## src/rtl/cluster_size_finder.sv

```systemverilog
// cluster_size_finder: two-stage pipelined cluster seed and size finder for GEM S-bit frames.
// Runs of set pads are split into chunks of at most MAX_SIZE pads from their low end.
module cluster_size_finder #(
  parameter int N_SBITS = 64,
  parameter int MAX_SIZE = 8,
  parameter int MAX_CLUSTERS = 8,
  parameter int CW = $clog2(MAX_SIZE),
  parameter int NW = $clog2(N_SBITS + 1)
) (
  input  logic                  clock,
  input  logic                  reset,
  input  logic                  en,
  input  logic [N_SBITS-1:0]    sbits_in,
  input  logic                  valid_in,
  output logic [N_SBITS-1:0]    seeds_out,
  output logic [N_SBITS*CW-1:0] sizes_out,
  output logic [NW-1:0]         n_clusters_out,
  output logic                  overflow_out,
  output logic                  valid_out
);
  localparam int W = 2 * MAX_SIZE;
  localparam int LW = $clog2(W + 1);

  logic [N_SBITS-1:0]    start_d, start_q, seeds_d;
  logic [LW-1:0]         len_d [N_SBITS];
  logic [LW-1:0]         len_q [N_SBITS];
  logic                  valid_q;
  logic [N_SBITS+W-1:0]  padded;
  logic [N_SBITS*CW-1:0] sizes_d;
  logic [NW-1:0]         count_d;

  // Length of the run of ones starting at bit 0 of the window, saturating at the window width.
  function automatic logic [LW-1:0] ones_run(input logic [W-1:0] w);
    logic [LW-1:0] n;
    logic go;
    n = '0;
    go = 1'b1;
    for (int k = 0; k < W; k++) begin
      go = go & w[k];
      n = n + LW'(go);
    end
    return n;
  endfunction

  assign padded = {{W{1'b0}}, sbits_in};
  assign start_d = sbits_in & ~{sbits_in[N_SBITS-2:0], 1'b0};

  for (genvar i = 0; i < N_SBITS; i++) begin : g_len
    assign len_d[i] = ones_run(padded[i +: W]);
  end

  always_ff @(posedge clock or posedge reset) begin
    if (reset) begin
      start_q <= '0;
      valid_q <= 1'b0;
      for (int i = 0; i < N_SBITS; i++) len_q[i] <= '0;
    end else if (en) begin
      start_q <= start_d;
      valid_q <= valid_in;
      for (int i = 0; i < N_SBITS; i++) len_q[i] <= len_d[i];
    end
  end

  // A pad MAX_SIZE above a seed is another seed while the run is still longer than one chunk.
  always_comb begin
    logic [LW-1:0] m;
    m = '0;
    seeds_d = start_q;
    sizes_d = '0;
    count_d = '0;
    for (int i = MAX_SIZE; i < N_SBITS; i++)
      seeds_d[i] = seeds_d[i] | (seeds_d[i-MAX_SIZE] & (len_q[i-MAX_SIZE] > LW'(MAX_SIZE)));
    seeds_d = valid_q ? seeds_d : '0;
    for (int i = 0; i < N_SBITS; i++) begin
      m = len_q[i] > LW'(MAX_SIZE) ? LW'(MAX_SIZE) : len_q[i];
      sizes_d[i*CW +: CW] = seeds_d[i] ? CW'(m - 1'b1) : '0;
      count_d = count_d + NW'(seeds_d[i]);
    end
  end

  always_ff @(posedge clock or posedge reset) begin
    if (reset) begin
      seeds_out <= '0;
      sizes_out <= '0;
      n_clusters_out <= '0;
      overflow_out <= 1'b0;
      valid_out <= 1'b0;
    end else if (en) begin
      seeds_out <= seeds_d;
      sizes_out <= sizes_d;
      n_clusters_out <= count_d;
      overflow_out <= count_d > NW'(MAX_CLUSTERS);
      valid_out <= valid_q;
    end
  end
endmodule
```

## config.mk

```make
export PLATFORM = asap7
export DESIGN_NAME = cluster_size_finder
export DESIGN_NICKNAME = d
export VERILOG_FILES = /design/src/rtl/cluster_size_finder.sv
export SDC_FILE = /design/constraint.sdc
export NUM_CORES = 2
export LEC_CHECK = 0
export BUFFER_PORTS_ARGS = -buffer_cell BUFx2_ASAP7_75t_R
export CAP_MARGIN = 20
export CORE_UTILIZATION = 60
export CORNER = TC
export DETAILED_ROUTE_END_ITERATION = 7
export MAX_ROUTING_LAYER = M5
export PLACE_DENSITY_LB_ADDON = 0.25
export SETUP_SLACK_MARGIN = 15.0
export SLEW_MARGIN = 20
export SYNTH_ARGS = -nofsm -noshare
export SYNTH_HDL_FRONTEND = slang
export SYNTH_SLANG_ARGS = --single-unit
```

## constraint.sdc

```tcl
# times in ps, capacitances in fF
create_clock -name clock -period 2470 [get_ports clock]
set_input_delay 123.5 -clock clock [delete_from_list [all_inputs] [get_ports clock]]
set_output_delay 123.5 -clock clock [all_outputs]
set_load 1 [all_outputs]
```

==> metrics.yaml <==
hpwl_mm: 14.1
synthCells: 5242
worstPathRequired_ps: 2555
clockRootBuffer: "BUFx8"
routed_wl_mm: 18.2
outcome: "finished, final reports clean"
ir_drop_uv: 1990
maxCapViolCount: 0
die_w_um: 35.9
worstRegToRegCells: 31
yosys_warnings: 1
cts_buffers: 36
ys_ff_latch: 622
slew_violations: 0
endpoint_kind: "register"
dr_total_vias: 52700
drc: 0
cp_top_family: "adder cells"
start_kind: "register"
regArea_sq_um: 236
multi_input_area_sq_um: 402
antennaDiodeCount: 0
hold_viol_final: 0
synth.distinct_cells: 53
yosysSeqAreaShare_pct: 34.1
fillers: 6078
hold_class: "input port to register"
dieArea_sq_um: 1290
ios: 333
viasPerCell: 8.39
cts_hold_buffers: 0
area_delta_synth_final_pct: 7.91
numPortBuffers: 332
critical_path_buf_inv_count: 11
fin_nets: 6156
cts_tree: "built"
leakage_uw: 0.553
max_stage_delay_ps: 121
crit_arrival_ps: 1313
cts_setup_buffers: 0
worst_path_most_repeated_cell: "INVx1"
drt_first_pass_iters: 5
clockBufferDepth: 3
reg2reg_from: "valid_q$_DFFE_PP0P_"
initial_core_util_pct: 60.4
fmax_ghz: 0.814
layout_commonest_cell: "INVx1"
worst_pin_slew_ps: 266
dr.first_iter.drc_count: 1654
p_per_area_nw_per_um2: 1050
finalCritPeriodShare_pct: 49.7
hold_depth: 2
hold-path-endpoint: "sizes_out[33]$_DFFE_PP0P_"
setup_viol: 0
whs_ps: 49.4
cts_max_level: 2
min-delay-start: "en"
grt_pass1_wl_mm: 27.0
core_sq_um: 1140
cp_num_cells: 31
final_cell_mix: "INVx1 (668), DFFASRHQNx1 (622), TIEHIx1 (622), AO21x1 (439), NAND2x1 (397)"
synthesis.area_sq_um: 692
clk_latency_ps: 102
routedWlPerCell_um: 2.90
tns_ps: 0
rsz0062_at_grt: "no"
r2r_slack_ps: 1242
crit_type: "register to register"
grt_overflow: 0
gp_congestion: 0.753
grt_usage_pct: 21.5
clock_sinks: 622
period_minus_slack_ps: 1228
reg2reg_to: "overflow_out$_DFFE_PP0P_"
drive_above_1_share_pct: 27.8
syn_area_per_cell_sq_um: 0.132
row_count: 125
ant_nets: 0
cp_max_fo: 59
slew_headroom_pct: 16.9
grt_max_degree: 133
path_clk_slew_ps: 18
critPathSlowestCell: "DFFASRHQNx1"
die_y_um: 35.9
grt_pass1_vias: 45300
finalClockSkew_ps: 11.1
cts_resized: 0
## flip-flops by register name, summed over array words and instances, names as in the netlist
signal / flops
valid_q: 1
seeds_out: 64
len_q: 294
start_q: 64
overflow_out: 1
sizes_out: 190
n_clusters_out: 7
valid_out: 1
## how the worst max path moves through the flow
stage                             start                        to  slack (ps)
floorplan                         reset      len_q[0]$_DFFE_PP0P_         605
global placement    valid_q$_DFFE_PP0P_  overflow_out$_DFFE_PP0P_        1293
detailed placement  valid_q$_DFFE_PP0P_  overflow_out$_DFFE_PP0P_        1265
CTS                 valid_q$_DFFE_PP0P_  overflow_out$_DFFE_PP0P_        1258
global route        valid_q$_DFFE_PP0P_  overflow_out$_DFFE_PP0P_        1205
finish              valid_q$_DFFE_PP0P_  overflow_out$_DFFE_PP0P_        1242
## layout make-up
cell class | instances | share of cell area, %
clock buffer | 46 | 1.70
clock inverter | 16 | 0.279
inverter | 671 | 3.95
multi-input combinational | 3628 | 53.8
sequential | 622 | 31.6
tap | 313 | 1.22
tie | 622 | 3.65
timing repair buffer | 358 | 3.79
## stage by stage
| step | power (uW) | std cells | worst slack, ps | util [%] | area (sq um) |
|---|---|---|---|---|---|
| 2_1_floorplan | 528 | 5863 | 605 | - | 719 |
| 3_3_place_gp | 561 | 6211 | 1293 | 63.8 | 730 |
| 3_5_place_dp | 566 | 6211 | 1265 | 63.8 | 730 |
| 4_1_cts | 785 | 6273 | 1258 | 65.1 | 745 |
| 5_1_grt | 811 | 6276 | 1205 | 65.2 | 746 |
| 6_report | 786 | 6276 | 1242 | 65.2 | 746 |
## cells by family after synthesis
family | count (synthesis) | share of synthesized area, %
AO/OA/AOI/OAI | 1467 | 23.0
XOR/XNOR | 393 | 9.13
adder cells (fa/ha/maj) | 164 | 4.68
buffers and inverters | 991 | 7.82
flip-flops | 622 | 34.1
other | 1 | 0.00633
AND/OR/NAND/NOR | 1604 | 21.3
## metal layers
metal / vias to the layer above / global-route usage, % / routed length, um / share of wire, %
M1: 17900 / - / - / -
M7: - / - / 0 / 0
M4: 458 / 4.78 / 3180 / 17
M6: 0 / - / 0 / 0
M2: 29100 / 40.7 / 5840 / 32
M3: 5184 / 32.5 / 8690 / 48
M5: 0 / 3.03 / 516 / 2.8
## power by group
part           switching, uW  leakage (uW)  internal [uW]
registers               21.2        0.0964            226
clock network            111        0.0218            112
logic                    177         0.435            139
total                    309         0.553            477
## cell usage after synthesis, drive strengths merged
library cell	instances	share of area, %
AO31	4	0.13
OR3	154	1.9
OA33	2	0.042
TIEHI	1	0.0063
FA	149	4.4
INV	671	4.2
XNOR2	255	5.9
AO221	16	0.34
AOI22	3	0.063
XOR2	138	3.2
AO211	2	0.067
OR2	91	1.2
NOR3	2	0.046
NAND3	16	0.37
AO21	440	5.6
MAJ	15	0.28
AOI211	17	0.43
OR5	12	0.20
OA21	320	4.7
OA211	102	1.7
AND5	43	1.0
AOI221	3	0.089
BUF	320	3.6
DFFASRHQN	622	34
AO33	1	0.021
AO22	18	0.34
OA31	8	0.25
OR4	24	0.35
OAI21	204	3.4
NAND2	398	5.0
AOI21	218	3.7
AO32	54	0.91
OAI22	48	1.0
NOR2	222	2.8
OA222	2	0.051
AND4	70	1.0
AND2	272	3.4
AND3	300	3.8
OA22	5	0.11
Power figures use the tool's default switching activity.
